File: src/rtl/regfile_write_arbiter_if.sv
// ---------------------------------------------------------------------------
// Module : regfile_write_arbiter_if
// Brief  : ALU / load / issue inputs and register-file write-port outputs
// Rev    : 1.0  initial release
// ---------------------------------------------------------------------------
`default_nettype none

interface regfile_write_arbiter_if #(
  parameter int WORD_WIDTH = 32,
  parameter int FIFO_DEPTH = 4
);
  localparam int c_CNT_W = $clog2(FIFO_DEPTH) + 1;

  logic                  aluValid;
  logic [4:0]            aluAddr;
  logic [WORD_WIDTH-1:0] aluData;
  logic                  aluHold;
  logic                  memValid;
  logic                  memReady;
  logic [4:0]            memAddr;
  logic [WORD_WIDTH-1:0] memData;
  logic                  issueValid;
  logic [4:0]            issueAddr;
  logic [4:0]            regWriteAddr;
  logic [WORD_WIDTH-1:0] dataToWrite;
  logic                  toWrite;
  logic [31:0]           pendingMask;
  logic [c_CNT_W-1:0]    fifoCount;

  modport master (
    output aluValid, aluAddr, aluData, memValid, memAddr, memData, issueValid, issueAddr,
    input  aluHold, memReady, regWriteAddr, dataToWrite, toWrite, pendingMask, fifoCount
  );

  modport slave (
    input  aluValid, aluAddr, aluData, memValid, memAddr, memData, issueValid, issueAddr,
    output aluHold, memReady, regWriteAddr, dataToWrite, toWrite, pendingMask, fifoCount
  );
endinterface

`default_nettype wire

File: src/rtl/regfile_write_arbiter.sv
// ---------------------------------------------------------------------------
// Module : regfile_write_arbiter
// Brief  : Register-file write port arbiter: ALU priority, buffered loads,
//          starvation hold and pending-write scoreboard
// Rev    : 1.0  initial release
// ---------------------------------------------------------------------------
`default_nettype none

module regfile_write_arbiter #(
  parameter int WORD_WIDTH   = 32,
  parameter int FIFO_DEPTH   = 4,
  parameter int STARVE_LIMIT = 8
) (
  input  wire logic                  clk,
  input  wire logic                  rst,
  regfile_write_arbiter_if.slave     bus
);
  localparam int c_PTR_W = $clog2(FIFO_DEPTH);
  localparam int c_CNT_W = c_PTR_W + 1;
  localparam int c_STV_W = $clog2(STARVE_LIMIT + 1);
  localparam logic [c_CNT_W-1:0] c_FULL    = c_CNT_W'(FIFO_DEPTH);
  localparam logic [c_STV_W-1:0] c_STV_MAX = c_STV_W'(STARVE_LIMIT);

  logic [4:0]            fifo_addr_q [FIFO_DEPTH];
  logic [WORD_WIDTH-1:0] fifo_data_q [FIFO_DEPTH];
  logic [c_PTR_W-1:0]    wr_ptr_q, rd_ptr_q;
  logic [c_CNT_W-1:0]    count_q, count_d;
  logic [c_STV_W-1:0]    starve_q, starve_d;
  logic                  hold_q;
  logic                  to_write_q;
  logic [4:0]            wr_addr_q;
  logic [WORD_WIDTH-1:0] wr_data_q;
  logic [31:0]           pending_q, pending_d;

  logic                  w_full, w_enq, w_alu_win, w_pop, w_sel_valid;
  logic [4:0]            w_sel_addr;
  logic [WORD_WIDTH-1:0] w_sel_data;

  assign w_full       = (count_q == c_FULL);
  // Readiness comes from the registered count only: a pop this cycle frees no slot yet.
  assign bus.memReady = !rst && !w_full;
  assign w_enq        = bus.memValid && bus.memReady && (bus.memAddr != 5'd0);
  assign w_alu_win    = bus.aluValid && (bus.aluAddr != 5'd0);
  assign w_pop        = !w_alu_win && (count_q != '0);
  assign w_sel_valid  = w_alu_win || w_pop;
  assign w_sel_addr   = w_alu_win ? bus.aluAddr : fifo_addr_q[rd_ptr_q];
  assign w_sel_data   = w_alu_win ? bus.aluData : fifo_data_q[rd_ptr_q];

  always_comb begin
    count_d = count_q;
    unique case ({w_enq, w_pop})
      2'b10:   count_d = count_q + 1'b1;
      2'b01:   count_d = count_q - 1'b1;
      default: count_d = count_q;
    endcase
  end

  always_comb begin
    starve_d = starve_q;
    if (w_pop)
      starve_d = '0;
    else if (w_full && w_alu_win && (starve_q != c_STV_MAX))
      starve_d = starve_q + 1'b1;
  end

  // Set is applied after clear so a same-cycle re-issue keeps the bit.
  always_comb begin
    pending_d = pending_q;
    if (w_sel_valid)
      pending_d[w_sel_addr] = 1'b0;
    if (bus.issueValid)
      pending_d[bus.issueAddr] = 1'b1;
    pending_d[0] = 1'b0;
  end

  always_ff @(posedge clk) begin
    if (rst) begin
      wr_ptr_q   <= '0;
      rd_ptr_q   <= '0;
      count_q    <= '0;
      starve_q   <= '0;
      hold_q     <= 1'b0;
      to_write_q <= 1'b0;
      wr_addr_q  <= '0;
      wr_data_q  <= '0;
      pending_q  <= '0;
    end else begin
      if (w_enq)
        wr_ptr_q <= wr_ptr_q + 1'b1;
      if (w_pop)
        rd_ptr_q <= rd_ptr_q + 1'b1;
      count_q    <= count_d;
      starve_q   <= starve_d;
      hold_q     <= (starve_d == c_STV_MAX);
      to_write_q <= w_sel_valid;
      if (w_sel_valid) begin
        wr_addr_q <= w_sel_addr;
        wr_data_q <= w_sel_data;
      end
      pending_q  <= pending_d;
    end
  end

  always_ff @(posedge clk) begin
    if (w_enq) begin
      fifo_addr_q[wr_ptr_q] <= bus.memAddr;
      fifo_data_q[wr_ptr_q] <= bus.memData;
    end
  end

  assign bus.aluHold      = hold_q;
  assign bus.toWrite      = to_write_q;
  assign bus.regWriteAddr = wr_addr_q;
  assign bus.dataToWrite  = wr_data_q;
  assign bus.pendingMask  = pending_q;
  assign bus.fifoCount    = count_q;
endmodule

`default_nettype wire

File: src/flat_wrapper.sv
// flat-port wrapper written by rule: the top's interface ports become plain ports
module regfile_write_arbiter_flat 
#(
  parameter int WORD_WIDTH   = 32,
  parameter int FIFO_DEPTH   = 4,
  parameter int STARVE_LIMIT = 8
)
  (clk, rst, bus_aluValid, bus_aluAddr, bus_aluData, bus_memValid, bus_memAddr, bus_memData, bus_issueValid, bus_issueAddr, bus_aluHold, bus_memReady, bus_regWriteAddr, bus_dataToWrite, bus_toWrite, bus_pendingMask, bus_fifoCount);
  regfile_write_arbiter_if #(.WORD_WIDTH(WORD_WIDTH), .FIFO_DEPTH(FIFO_DEPTH)) bus_i ();
  input  wire logic clk;
  input  wire logic rst;
  input wire logic [$bits(bus_i.aluValid)-1:0] bus_aluValid;
  input wire logic [$bits(bus_i.aluAddr)-1:0] bus_aluAddr;
  input wire logic [$bits(bus_i.aluData)-1:0] bus_aluData;
  input wire logic [$bits(bus_i.memValid)-1:0] bus_memValid;
  input wire logic [$bits(bus_i.memAddr)-1:0] bus_memAddr;
  input wire logic [$bits(bus_i.memData)-1:0] bus_memData;
  input wire logic [$bits(bus_i.issueValid)-1:0] bus_issueValid;
  input wire logic [$bits(bus_i.issueAddr)-1:0] bus_issueAddr;
  output wire logic [$bits(bus_i.aluHold)-1:0] bus_aluHold;
  output wire logic [$bits(bus_i.memReady)-1:0] bus_memReady;
  output wire logic [$bits(bus_i.regWriteAddr)-1:0] bus_regWriteAddr;
  output wire logic [$bits(bus_i.dataToWrite)-1:0] bus_dataToWrite;
  output wire logic [$bits(bus_i.toWrite)-1:0] bus_toWrite;
  output wire logic [$bits(bus_i.pendingMask)-1:0] bus_pendingMask;
  output wire logic [$bits(bus_i.fifoCount)-1:0] bus_fifoCount;
  assign bus_i.aluValid = bus_aluValid;
  assign bus_i.aluAddr = bus_aluAddr;
  assign bus_i.aluData = bus_aluData;
  assign bus_i.memValid = bus_memValid;
  assign bus_i.memAddr = bus_memAddr;
  assign bus_i.memData = bus_memData;
  assign bus_i.issueValid = bus_issueValid;
  assign bus_i.issueAddr = bus_issueAddr;
  assign bus_aluHold = bus_i.aluHold;
  assign bus_memReady = bus_i.memReady;
  assign bus_regWriteAddr = bus_i.regWriteAddr;
  assign bus_dataToWrite = bus_i.dataToWrite;
  assign bus_toWrite = bus_i.toWrite;
  assign bus_pendingMask = bus_i.pendingMask;
  assign bus_fifoCount = bus_i.fifoCount;
  regfile_write_arbiter #(.WORD_WIDTH(WORD_WIDTH), .FIFO_DEPTH(FIFO_DEPTH), .STARVE_LIMIT(STARVE_LIMIT)) u_core (.clk(clk), .rst(rst), .bus(bus_i));
endmodule
File: config.mk
export PLATFORM = ihp-sg13g2
export DESIGN_NAME = regfile_write_arbiter_flat
export DESIGN_NICKNAME = d
export VERILOG_FILES = /design/src/rtl/regfile_write_arbiter_if.sv /design/src/rtl/regfile_write_arbiter.sv /design/src/flat_wrapper.sv
export SDC_FILE = /design/constraint.sdc
export NUM_CORES = 1
export LEC_CHECK = 0
export BUFFER_PORTS_ARGS = -buffer_cell sg13g2_buf_2
export CORE_ASPECT_RATIO = 0.8
export CORE_MARGIN = 25
export CORE_UTILIZATION = 43
export DETAILED_ROUTE_END_ITERATION = 8
export PLACE_DENSITY = 0.66
export SETUP_SLACK_MARGIN = 0.15
export SYNTH_ARGS = -nofsm -noshare
export SYNTH_HDL_FRONTEND = slang
export SYNTH_SLANG_ARGS = --single-unit
File: constraint.sdc
create_clock -name clk -period 1.4 [get_ports clk]
set_clock_uncertainty 0.1 [all_clocks]
set_input_delay 0.07 -clock clk [delete_from_list [all_inputs] [get_ports clk]]
set_output_delay 0.07 -clock clk [all_outputs]
set_load 0.02 [all_outputs]
==> impl_metrics.py, run 1 <==
metrics = {
    "pwr": {
        "finalPower_mw": 21.2,
        "leakagePower_nw": 1400,
        "power_per_cell_area_mw_per_mm2": 742,
        "ir_drop_mv": 13.8,
    },
    "global_routing": {
        "grt.overflow.total": 0,
        "antenna_found_initial": 0,
        "globalRouteTotalUtil_pct": 7.82,
        "grt_pass1_wl_um": 66200,
        "first_global_vias": 9228,
        "grt_max_degree": 9,
    },
    "sta": {
        "slew_headroom_pct": 87.1,
        "max_freq_ghz": 0.727,
        "fin_ws_ps": 23.7,
        "drv_fanout": 0,
        "period_minus_slack_ps": 1380,
        "hold_viol": 0,
        "setup_viol": 0,
        "worst_slew_pin_slew_ps": 323,
        "final_max_slew_viol_count": 0,
        "rsz0062_at_grt": "true",
        "period_share_pct": 98.3,
    },
    "logic_synthesis": {
        "ys.flop_type": "dfrbpq_1",
        "synth_area_leaders": "dfrbpq_1 55%, mux2_1 16%, mux4_1 6.8%, nor2_1 3.1%, nand2_1 2.3%",
        "yosysWarnings": 1,
        "synthTopCellsByCount": "231 x dfrbpq_1, 181 x mux2_1, 87 x nor2_1",
        "syn_area_sq_mm": 0.0206,
        "yosys.area.top_type_share_pct": 54.9,
        "ys_ff_latch": 231,
        "ys_seq_area_share_pct": 54.9,
        "yosys.area.top_type": "dfrbpq_1",
        "synth.most_common_cell": "dfrbpq_1",
        "avgSynthCellArea_sq_um": 22.3,
        "synthCells": 923,
        "ys_types": 37,
    },
    "final_layout": {
        "nets": 1616,
        "drive_above_1_share_pct": 21.7,
        "antennaDiodeCount": 0,
        "final_area_sq_mm": 0.0286,
        "area_growth_pct": 38.5,
    },
    "placed_design": {
        "place_area_sq_mm": 0.0239,
        "routabilityCongestion": 0.510,
        "dp_hpwl_um": 33000,
        "place_ws_ps": -107,
        "io_buffers": 157,
    },
    "route": {
        "firstDrtPassIters": 4,
        "num_vias": 8441,
        "metal2Wirelength_um": 23200,
        "metal4WireLength_um": 451,
        "drt-total-wl_um": 44100,
        "top_layer_used": "Metal5",
        "drtIter0Drc": 451,
        "vias_per_cell": 5.50,
        "route.metal3.wl_um": 20400,
        "avgRoutedWirePerCell_um": 28.8,
        "route.detailed.drc": 0,
        "ant_nets": 0,
    },
    "floorplan": {
        "die_area_sq_mm": 0.0725,
        "rows": 51,
        "start_util_pct": 43.8,
        "die_h_um": 246,
        "die_w_um": 295,
        "core_sq_mm": 0.0471,
        "tap_cells": 0,
        "ios": 159,
    },
    "critical_path": {
        "critPathTopFamily": "multiplexers",
        "reg2reg_to": "u_core.bus.pendingMask[9]$_SDFF_PP0_",
        "path_cells": "buf_8 -> mux4_1 -> a221oi_1 -> buf_2 -> a221oi_1 -> nand2b_1",
        "crit_path_max_fanout": 7,
        "cp.depth": 6,
        "critPathRequiredTime_ps": 1470,
        "critical_path_class": "register to register",
        "cp_slowest_stage_delay_ps": 320,
        "worst_setup_path_start_kind": "register",
        "reg2reg_slack_ps": 20,
        "cp_num_buf_inv": 2,
        "arrival_ps": 1440,
        "crit_slowest_cell": "mux4_1",
        "cp-endpoint": "u_core.bus.pendingMask[9]$_SDFF_PP0_",
        "reg2reg_depth": 6,
        "cpMostUsedCell": "a221oi_1",
        "cp-end-kind": "register",
    },
    "clock_tree": {
        "cts.sinks": 231,
        "cts_tree": "done",
        "cts_max_level": 3,
        "cts_buffers": 38,
        "insertion_delay_ps": 290,
        "clk_pin_slew_ps": 30,
        "cts.path.max_buffers": 3,
        "root_buffer": "buf_8",
    },
    "job": {
        "cap_violations": 0,
    },
    "min_path": {
        "holdCritStartpoint": "rst",
        "hp-class": "input port to register",
        "hold_depth": 3,
    },
    "outcome": {
        "outcome": "completed",
    },
}
[cell families (layout without fill, tap and decap cells)]
kind of cell | Yosys count | after routing | share of synthesized area (%)
other | 2 | 232 | 0.0704
buffers and inverters | 98 | 479 | 5.71
AND/OR/NAND/NOR | 269 | 269 | 11.1
flip-flops | 231 | 231 | 54.9
multiplexers | 218 | 218 | 22.8
AO/OA/AOI/OAI | 99 | 99 | 5.03
XOR/XNOR | 6 | 6 | 0.422
[power by group]
part           internal (mW)  switching [mW]
clock network           3.79            1.96
registers               11.0           0.554
logic                   2.34            1.55
total                   17.1            4.06
[through the flow]
stage	hold slack [ps]	util [%]	TNS, ps	cells
after floorplan	93.0	-	0	1153
after global placement	160	50.7	-1960	1354
after detailed placement	164	50.7	-4320	1354
after CTS	8.50	59.3	0	1508
after global routing	17.3	60.7	-367	1534
final	20.4	60.7	0	1534
[repair_timing]
| action | CTS | global route |
|---|---|---|
| hold buffers | 78 | 0 |
| endpoints found under the setup margin | 208 | 215 |
| gates resized for setup | 95 | 48 |
| setup buffers | 34 | 26 |
| hold endpoints to repair | 203 | 0 |
| pin swaps | 35 | 26 |
[sequential cells by signal, indices dropped and copies added (netlist names), named ones only]
| name | cells |
|---|---|
| u_core.bus.regWriteAddr | 5 |
| u_core.rd_ptr_q | 2 |
| u_core.wr_ptr_q | 2 |
| u_core.bus.aluHold | 1 |
| u_core.bus.toWrite | 1 |
| u_core.bus.dataToWrite | 32 |
| u_core.bus.pendingMask | 31 |
| u_core.starve_q | 4 |
| u_core.bus.fifoCount | 3 |
| u_core.fifo_addr_q | 20 |
| u_core.fifo_data_q | 128 |
[layout by cell type, fill, tap and decap left out, drive strengths merged, types with 6 or more instances in the layout]
cell type / netlist / routed
inv: 24 / 25
dfrbpq: 231 / 231
nor2: 92 / 92
mux2: 181 / 181
nor3: 45 / 45
nand3: 12 / 12
dlygate4sd3: 0 / 78
or4: 6 / 6
a221oi: 11 / 11
nand2: 65 / 65
o21ai: 41 / 41
mux4: 37 / 37
nand2b: 7 / 7
nor2b: 8 / 8
buf: 74 / 376
a22oi: 28 / 28
a21oi: 14 / 14
nand4: 15 / 15
tiehi: 1 / 231
[layer usage]
metal | track usage, % | vias to the layer above
Metal5 | 0 | -
Metal3 | 13.5 | 82
Metal1 | - | 4525
Metal2 | 18.2 | 3832
Metal4 | 0 | 2
[area by class of cell]
type | count | area (sq um)
Timing Repair Buffer | 413 | 5550
Fill cell | 2280 | 18500
Clock inverter | 1 | 5.44
Tie cell | 232 | 1680
Clock buffer | 41 | 1660
Multi-Input combinational cell | 592 | 8200
Sequential cell | 231 | 11300
Inverter | 24 | 143
[worst min-delay path by stage]
stage	to	slack [ps]
final	u_core.starve_q[3]$_SDFF_PP0_	20
after global placement	u_core.bus.dataToWrite[27]$_SDFFE_PP0P_	160
after global routing	u_core.starve_q[3]$_SDFF_PP0_	20
after floorplan	u_core.bus.dataToWrite[0]$_SDFFE_PP0P_	90
after detailed placement	u_core.bus.dataToWrite[1]$_SDFFE_PP0P_	160
after CTS	u_core.starve_q[3]$_SDFF_PP0_	9
[tightest hold or removal path: cells and delay by family]
kind / cells / cell delay, ps
AND/OR/NAND/NOR: 1 / 50
buffers and inverters: 2 / 250
Note: power is estimated with default switching activity, not from simulation.
==> inputs of run 2 (changes only) <==
--- a/config.mk
+++ b/config.mk
@@ -8,9 +8,10 @@
 export BUFFER_PORTS_ARGS = -buffer_cell sg13g2_buf_2
 export CORE_ASPECT_RATIO = 0.8
 export CORE_MARGIN = 25
-export CORE_UTILIZATION = 43
+export CORE_UTILIZATION = 62
 export DETAILED_ROUTE_END_ITERATION = 8
-export PLACE_DENSITY = 0.66
+export HOLD_SLACK_MARGIN = 0.05
+export PLACE_DENSITY = 0.87
 export SETUP_SLACK_MARGIN = 0.15
 export SYNTH_ARGS = -nofsm -noshare
 export SYNTH_HDL_FRONTEND = slang
==> constraint.sdc (replaced) <==
create_clock -name clk -period 1.8 [get_ports clk]
set_clock_uncertainty 0.1 [all_clocks]
set_input_delay 0.09 -clock clk [delete_from_list [all_inputs] [get_ports clk]]
set_output_delay 0.09 -clock clk [all_outputs]
set_load 0.02 [all_outputs]
==> run 2 against run 1 <==
Effect of this change: hold slack gained 67 ps; register-to-register slack gained 200 ps; worst setup slack gained 120 ps; sequential share of layout area grew 2.8 points; total power shrank 23%; non-clock buffer count shrank 72; cell count shrank 4.7%; first-iteration DRC count grew 35%; via count grew 4.0%; sequential cell count is the same; critical path type is now input port to register.
==> impl_metrics.py, run 2 (synthesized netlist as in run 1, its figures left out) <==
metrics = {
    "pwr": {
        "power_per_cell_area_mw_per_mm2": 610,
        "leakagePower_nw": 586,
        "p_int_mw": 13.1,
        "p_clk_share_pct": 27.5,
        "p_switching_mw": 3.20,
        "p_seq_share_pct": 55.7,
        "p_sw_share_pct": 19.7,
        "ir_drop_mv": 8.94,
        "finalPower_mw": 16.3,
        "combPwrFrac_pct": 16.9,
    },
    "final_layout": {
        "most-common-layout-cells": "231 x tiehi, 229 x dfrbpq_1, 181 x mux2_1",
        "regMostFlops": "u_core.fifo_data_q",
        "area_growth_pct": 29.2,
        "nets": 1544,
        "drive_above_1_share_pct": 17.4,
        "antennaDiodeCount": 0,
        "stdcell_count": 1462,
        "largest_reg_flops": 128,
        "final_common_cell": "tiehi",
    },
    "clock_tree": {
        "cts_tree": "done",
        "cts_buffers": 38,
        "cts.path.max_buffers": 3,
        "root_buffer": "buf_8",
        "cts.sinks": 231,
        "clk_pin_slew_ps": 30,
        "cts_max_level": 3,
        "insertion_delay_ps": 290,
    },
    "route": {
        "avgRoutedWirePerCell_um": 31.5,
        "firstDrtPassIters": 4,
        "route.detailed.drc": 0,
        "ant_nets": 0,
        "num_vias": 8782,
        "drtIter0Drc": 611,
        "drt-total-wl_um": 46100,
        "vias_per_cell": 6.01,
    },
    "sta": {
        "rsz0062_at_grt": "true",
        "tns_ps": 0,
        "setup_viol": 0,
        "worst_slew_pin_slew_ps": 317,
        "period_share_pct": 92.2,
        "drv_fanout": 0,
        "hold_viol": 0,
        "fin_ws_ps": 140,
        "fin_hold_ws_ps": 87.8,
        "final_max_slew_viol_count": 0,
        "period_minus_slack_ps": 1660,
        "max_freq_ghz": 0.602,
        "slew_headroom_pct": 87.4,
    },
    "critical_path": {
        "arrival_ps": 1660,
        "reg2reg_to": "u_core.bus.dataToWrite[10]$_SDFFE_PP0P_",
        "reg2reg_slack_ps": 220,
        "reg2reg_depth": 6,
        "worst_setup_path_start_kind": "input port",
        "cp-end-kind": "register",
        "cp-endpoint": "u_core.bus.dataToWrite[10]$_SDFFE_PP0P_",
        "critPathRequiredTime_ps": 1800,
        "cpMostUsedCell": "buf_1",
        "cp_num_buf_inv": 4,
        "crit_path_max_fanout": 8,
        "path_cells": "dlygate4sd3_1 -> buf_2 -> nor3_2 -> a21oi_2 -> buf_1 -> buf_1 -> nor2_1 -> nor3_1",
        "cp.depth": 8,
        "cp_slowest_stage_delay_ps": 360,
        "crit_slowest_cell": "dlygate4sd3_1",
        "critical_path_class": "input port to register",
        "crit_start": "bus_aluAddr[4]",
        "critPathTopFamily": "buffers and inverters",
    },
    "floorplan": {
        "tap_cells": 0,
        "die_area_sq_mm": 0.0541,
        "rows": 42,
        "start_util_pct": 64.0,
        "die_h_um": 213,
        "die_w_um": 254,
        "ios": 159,
        "core_sq_mm": 0.0322,
    },
    "global_routing": {
        "grt_pass1_wl_um": 68800,
        "first_global_vias": 9101,
        "grt_max_degree": 9,
        "globalRouteTotalUtil_pct": 11.0,
        "antenna_found_initial": 0,
        "grt.overflow.total": 0,
    },
    "placed_design": {
        "place_ws_ps": 127,
        "io_buffers": 157,
        "dp_cells": 1328,
        "dp_hpwl_um": 31200,
        "routabilityCongestion": 0.531,
    },
    "min_path": {
        "hp-class": "input port to register",
    },
    "job": {
        "cap_violations": 0,
    },
    "outcome": {
        "outcome": "completed",
    },
}
-- run 2: repair_timing --
| item | in CTS | in global routing |
|---|---|---|
| setup buffers | 0 | 8 |
| pin swaps | 0 | 6 |
| hold buffers | 84 | 0 |
| endpoints found under the hold margin | 214 | 0 |
| setup endpoints to repair | 8 | 109 |
| resized for setup | 1 | 20 |
-- run 2: how the worst min path moves through the flow --
stage                                                         to                          startpoint  cells after the start  slack, ps
final                       u_core.bus.pendingMask[2]$_SDFF_PP0_                      bus_issueValid                      5         90
after global routing        u_core.bus.pendingMask[2]$_SDFF_PP0_                      bus_issueValid                      5         70
after CTS                   u_core.bus.pendingMask[2]$_SDFF_PP0_                      bus_issueValid                      5         70
after detailed placement   u_core.bus.pendingMask[15]$_SDFF_PP0_                    bus_issueAddr[3]                      3        180
after global placement        u_core.fifo_addr_q[2][0]$_DFFE_PP_  u_core.fifo_addr_q[2][0]$_DFFE_PP_                      2        170
after floorplan           u_core.bus.dataToWrite[0]$_SDFFE_PP0P_                      bus_aluData[0]                      2        110
-- run 2: routing by layer --
| layer | track usage (%) | wire, um | vias to the layer above |
|---|---|---|---|
| Metal3 | 16.6 | 19000 | 304 |
| Metal5 | 0.00634 | 70 | - |
| Metal4 | 0.105 | 1480 | 9 |
| Metal2 | 28.9 | 25500 | 4087 |
| Metal1 | - | - | 4382 |
-- run 2: worst reg2reg max path, stage by stage, from the launching register on --
cell	delay [ps]
dfrbpq_1	190
buf_1	230
buf_2	280
mux4_1	220
mux2_1	110
nor2_1	40
nor3_1	220
-- run 2: final cells by class --
cell class,instances,area (sq um)
Sequential cell,231,11300
Fill cell,1048,5580
Tie cell,232,1680
Inverter,24,134
Timing Repair Buffer,341,3690
Clock inverter,1,5.44
Clock buffer,41,1660
Multi-Input combinational cell,592,8150
-- run 2: metrics by stage --
| stage | instance area [sq um] | utilization, % |
|---|---|---|
| floorplan | 22300 | - |
| global placement | 23500 | 72.8 |
| detailed placement | 23500 | 72.8 |
| CTS | 26500 | 82.3 |
| global route | 26600 | 82.7 |
| finish | 26600 | 82.7 |
-- run 2: power groups by stage --
| stage | combinational, mW | clock (mW) | sequential, mW |
|---|---|---|---|
| final | 2.74 | 4.46 | 9.05 |
| after global routing | 2.92 | 4.66 | 9.14 |
| after CTS | 2.63 | 4.46 | 9.01 |
| after detailed placement | 2.49 | 0 | 9.06 |
| after global placement | 2.43 | 0 | 9.02 |
| after floorplan | 1.93 | 0 | 8.96 |
==> inputs of run 3 (changes only) <==
--- a/config.mk
+++ b/config.mk
@@ -7,12 +7,12 @@
 export LEC_CHECK = 0
 export BUFFER_PORTS_ARGS = -buffer_cell sg13g2_buf_2
 export CORE_ASPECT_RATIO = 0.8
-export CORE_MARGIN = 25
-export CORE_UTILIZATION = 62
+export CORE_UTILIZATION = 58
 export DETAILED_ROUTE_END_ITERATION = 8
 export HOLD_SLACK_MARGIN = 0.05
-export PLACE_DENSITY = 0.87
+export PLACE_DENSITY = 0.82
 export SETUP_SLACK_MARGIN = 0.15
+export SLEW_MARGIN = 25
 export SYNTH_ARGS = -nofsm -noshare
 export SYNTH_HDL_FRONTEND = slang
 export SYNTH_SLANG_ARGS = --single-unit
==> constraint.sdc (replaced) <==
create_clock -name clk -period 1.6 [get_ports clk]
set_clock_uncertainty 0.1 [all_clocks]
set_input_delay 0.08 -clock clk [delete_from_list [all_inputs] [get_ports clk]]
set_output_delay 0.08 -clock clk [all_outputs]
set_load 0.02 [all_outputs]
==> run 3 against run 2 <==
Effect of this change: hold slack worse by 19 ps; non-clock buffer count rose by 26; largest cell class unchanged; routed wire length is 8.8% lower; register-to-register slack got worse by 50 ps; total power rose by 13%.
==> impl_metrics.py, run 3 (synthesized netlist as in run 1, its figures left out) <==
metrics = {
    "outcome": {
        "outcome": "completed",
    },
    "floorplan": {
        "ios": 159,
        "tap_cells": 0,
        "core_sq_mm": 0.0350,
        "die_h_um": 204,
        "die_w_um": 246,
        "start_util_pct": 59.0,
        "die_area_sq_mm": 0.0501,
        "rows": 44,
    },
    "global_routing": {
        "top_usage_layer": "Metal2",
        "grt_util_metal4_pct": 0.166,
        "globalRouteTotalUtil_pct": 10.9,
        "grt_max_degree": 9,
        "use_metal3_pct": 17.7,
        "gr-usage-metal2_pct": 26.5,
        "grt.overflow.total": 0,
        "antenna_found_initial": 0,
        "grt_pass1_wl_um": 64100,
        "first_global_vias": 9039,
    },
    "critical_path": {
        "cp-end-kind": "register",
        "cp_slowest_stage_delay_ps": 250,
        "critPathRequiredTime_ps": 1660,
        "arrival_ps": 1490,
        "path_cells": "buf_8 -> mux4_1 -> buf_2 -> and2_1 -> nand3_1 -> a22oi_1 -> o21ai_1",
        "crit_slowest_cell": "mux4_1",
        "cp_num_buf_inv": 2,
        "critPathTopFamily": "simple AND/OR/NAND/NOR gates",
        "crit_path_max_fanout": 8,
        "worst_setup_path_start_kind": "register",
        "critical_path_class": "register to register",
    },
    "placed_design": {
        "io_buffers": 157,
        "place_ws_ps": 40.9,
        "dp_hpwl_um": 29800,
        "place_area_sq_mm": 0.0238,
        "routabilityCongestion": 0.516,
    },
    "route": {
        "vias_per_cell": 5.78,
        "firstDrtPassIters": 4,
        "drt-total-wl_um": 42100,
        "metal2Wirelength_um": 22200,
        "num_vias": 8595,
        "route.metal3.wl_um": 18800,
        "avgRoutedWirePerCell_um": 28.3,
        "ant_nets": 0,
        "metal4WireLength_um": 1120,
        "route.detailed.drc": 0,
        "drtIter0Drc": 481,
    },
    "final_layout": {
        "most-common-layout-cells": "231 x tiehi, 227 x dfrbpq_1, 181 x mux2_1",
        "final_area_sq_mm": 0.0273,
        "drive_above_1_share_pct": 19.0,
        "largest_reg_flops": 128,
        "regMostFlops": "u_core.fifo_data_q",
        "nFillCells": 1272,
        "antennaDiodeCount": 0,
        "nets": 1570,
        "area_growth_pct": 32.3,
        "final_common_cell": "tiehi",
        "multiInputGateArea_sq_mm": 0.00816,
        "final-seq-area_sq_mm": 0.0113,
    },
    "job": {
        "cap_violations": 0,
    },
    "sta": {
        "fin_ws_ps": 170,
        "period_minus_slack_ps": 1430,
        "period_share_pct": 89.4,
        "slew_headroom_pct": 87.0,
        "final_max_slew_viol_count": 0,
        "max_freq_ghz": 0.699,
        "tns_ps": 0,
        "rsz0062_at_grt": "true",
        "worst_slew_pin_slew_ps": 326,
        "hold_viol": 0,
        "setup_viol": 0,
        "drv_fanout": 0,
    },
    "clock_tree": {
        "cts.path.max_buffers": 3,
        "cts_max_level": 3,
        "root_buffer": "buf_8",
        "cts_tree": "done",
        "cts_buffers": 38,
        "clk_pin_slew_ps": 30,
        "insertion_delay_ps": 290,
        "cts.sinks": 231,
    },
    "min_path": {
        "hp-class": "input port to register",
    },
    "pwr": {
        "leakagePower_nw": 722,
        "power_per_cell_area_mw_per_mm2": 672,
        "ir_drop_mv": 8.26,
    },
}
## run 3: changes by cell type in the layout (fill, tap and decap cells not counted), moves of 2 or more
cell           before  now
dlygate4sd2_1       0    3
dfrbpq_1          229  227
buf_8              13   35
dlygate4sd3_1      84   80
dfrbpq_2            2    4
buf_1              64   67
buf_16             32   34
## run 3: layout make-up
cell class	count	share of cell area, %
Sequential cell	231	41.5
Clock buffer	41	6.10
Timing Repair Buffer	367	15.8
Multi-Input combinational cell	592	29.9
Inverter	24	0.499
Clock inverter	1	0.0200
Tie cell	232	6.17
## run 3: worst reg2reg max path, stage delays in order, from the launching register on
cell and delay, ps:
dfrbpq_2 190, buf_8 90, mux4_1 250, buf_2 120
and2_1 100, nand3_1 180, a22oi_1 170, o21ai_1 110
## run 3: layer usage
metal	part of all wire, %	vias to the layer above
Metal5	0.055	-
Metal4	2.7	3
Metal3	45	190
Metal2	53	3970
Metal1	-	4432
## run 3: final timing paths
kind              slack, ps  cells after the start                               start                               endpoint
setup / recovery        170                      7                            register  u_core.bus.pendingMask[21]$_SDFF_PP0_
hold / removal           70                      5                      bus_issueValid   u_core.bus.pendingMask[6]$_SDFF_PP0_
setup reg to reg        170                      7                            register  u_core.bus.pendingMask[21]$_SDFF_PP0_
hold reg to reg         200                      2  u_core.fifo_addr_q[3][0]$_DFFE_PP_     u_core.fifo_addr_q[3][0]$_DFFE_PP_
## run 3: stage by stage
stage / hold slack [ps] / utilization, % / cells / power (mW)
final: 68.4 / 78.0 / 1488 / 18.3
after global routing: 70.9 / 78.0 / 1488 / 18.9
after CTS: 50.9 / 76.7 / 1452 / 18.2
after detailed placement: 172 / 67.9 / 1324 / 13.0
after global placement: 168 / 67.9 / 1324 / 12.9
after floorplan: 103 / - / 1153 / 12.2
## run 3: where the power goes
| group | switching [mW] | total [mW] | internal (mW) |
|---|---|---|---|
| Clock | 1.70 | 5.02 | 3.31 |
| Combinational | 1.33 | 3.19 | 1.86 |
| Sequential | 0.496 | 10.1 | 9.63 |
## run 3: repair_timing
action	CTS	global route
pin swaps	2	11
endpoints found under the hold margin	215	0
hold buffers	83	0
resized for setup	3	33
endpoints found under the setup margin	71	157
setup buffers	3	36
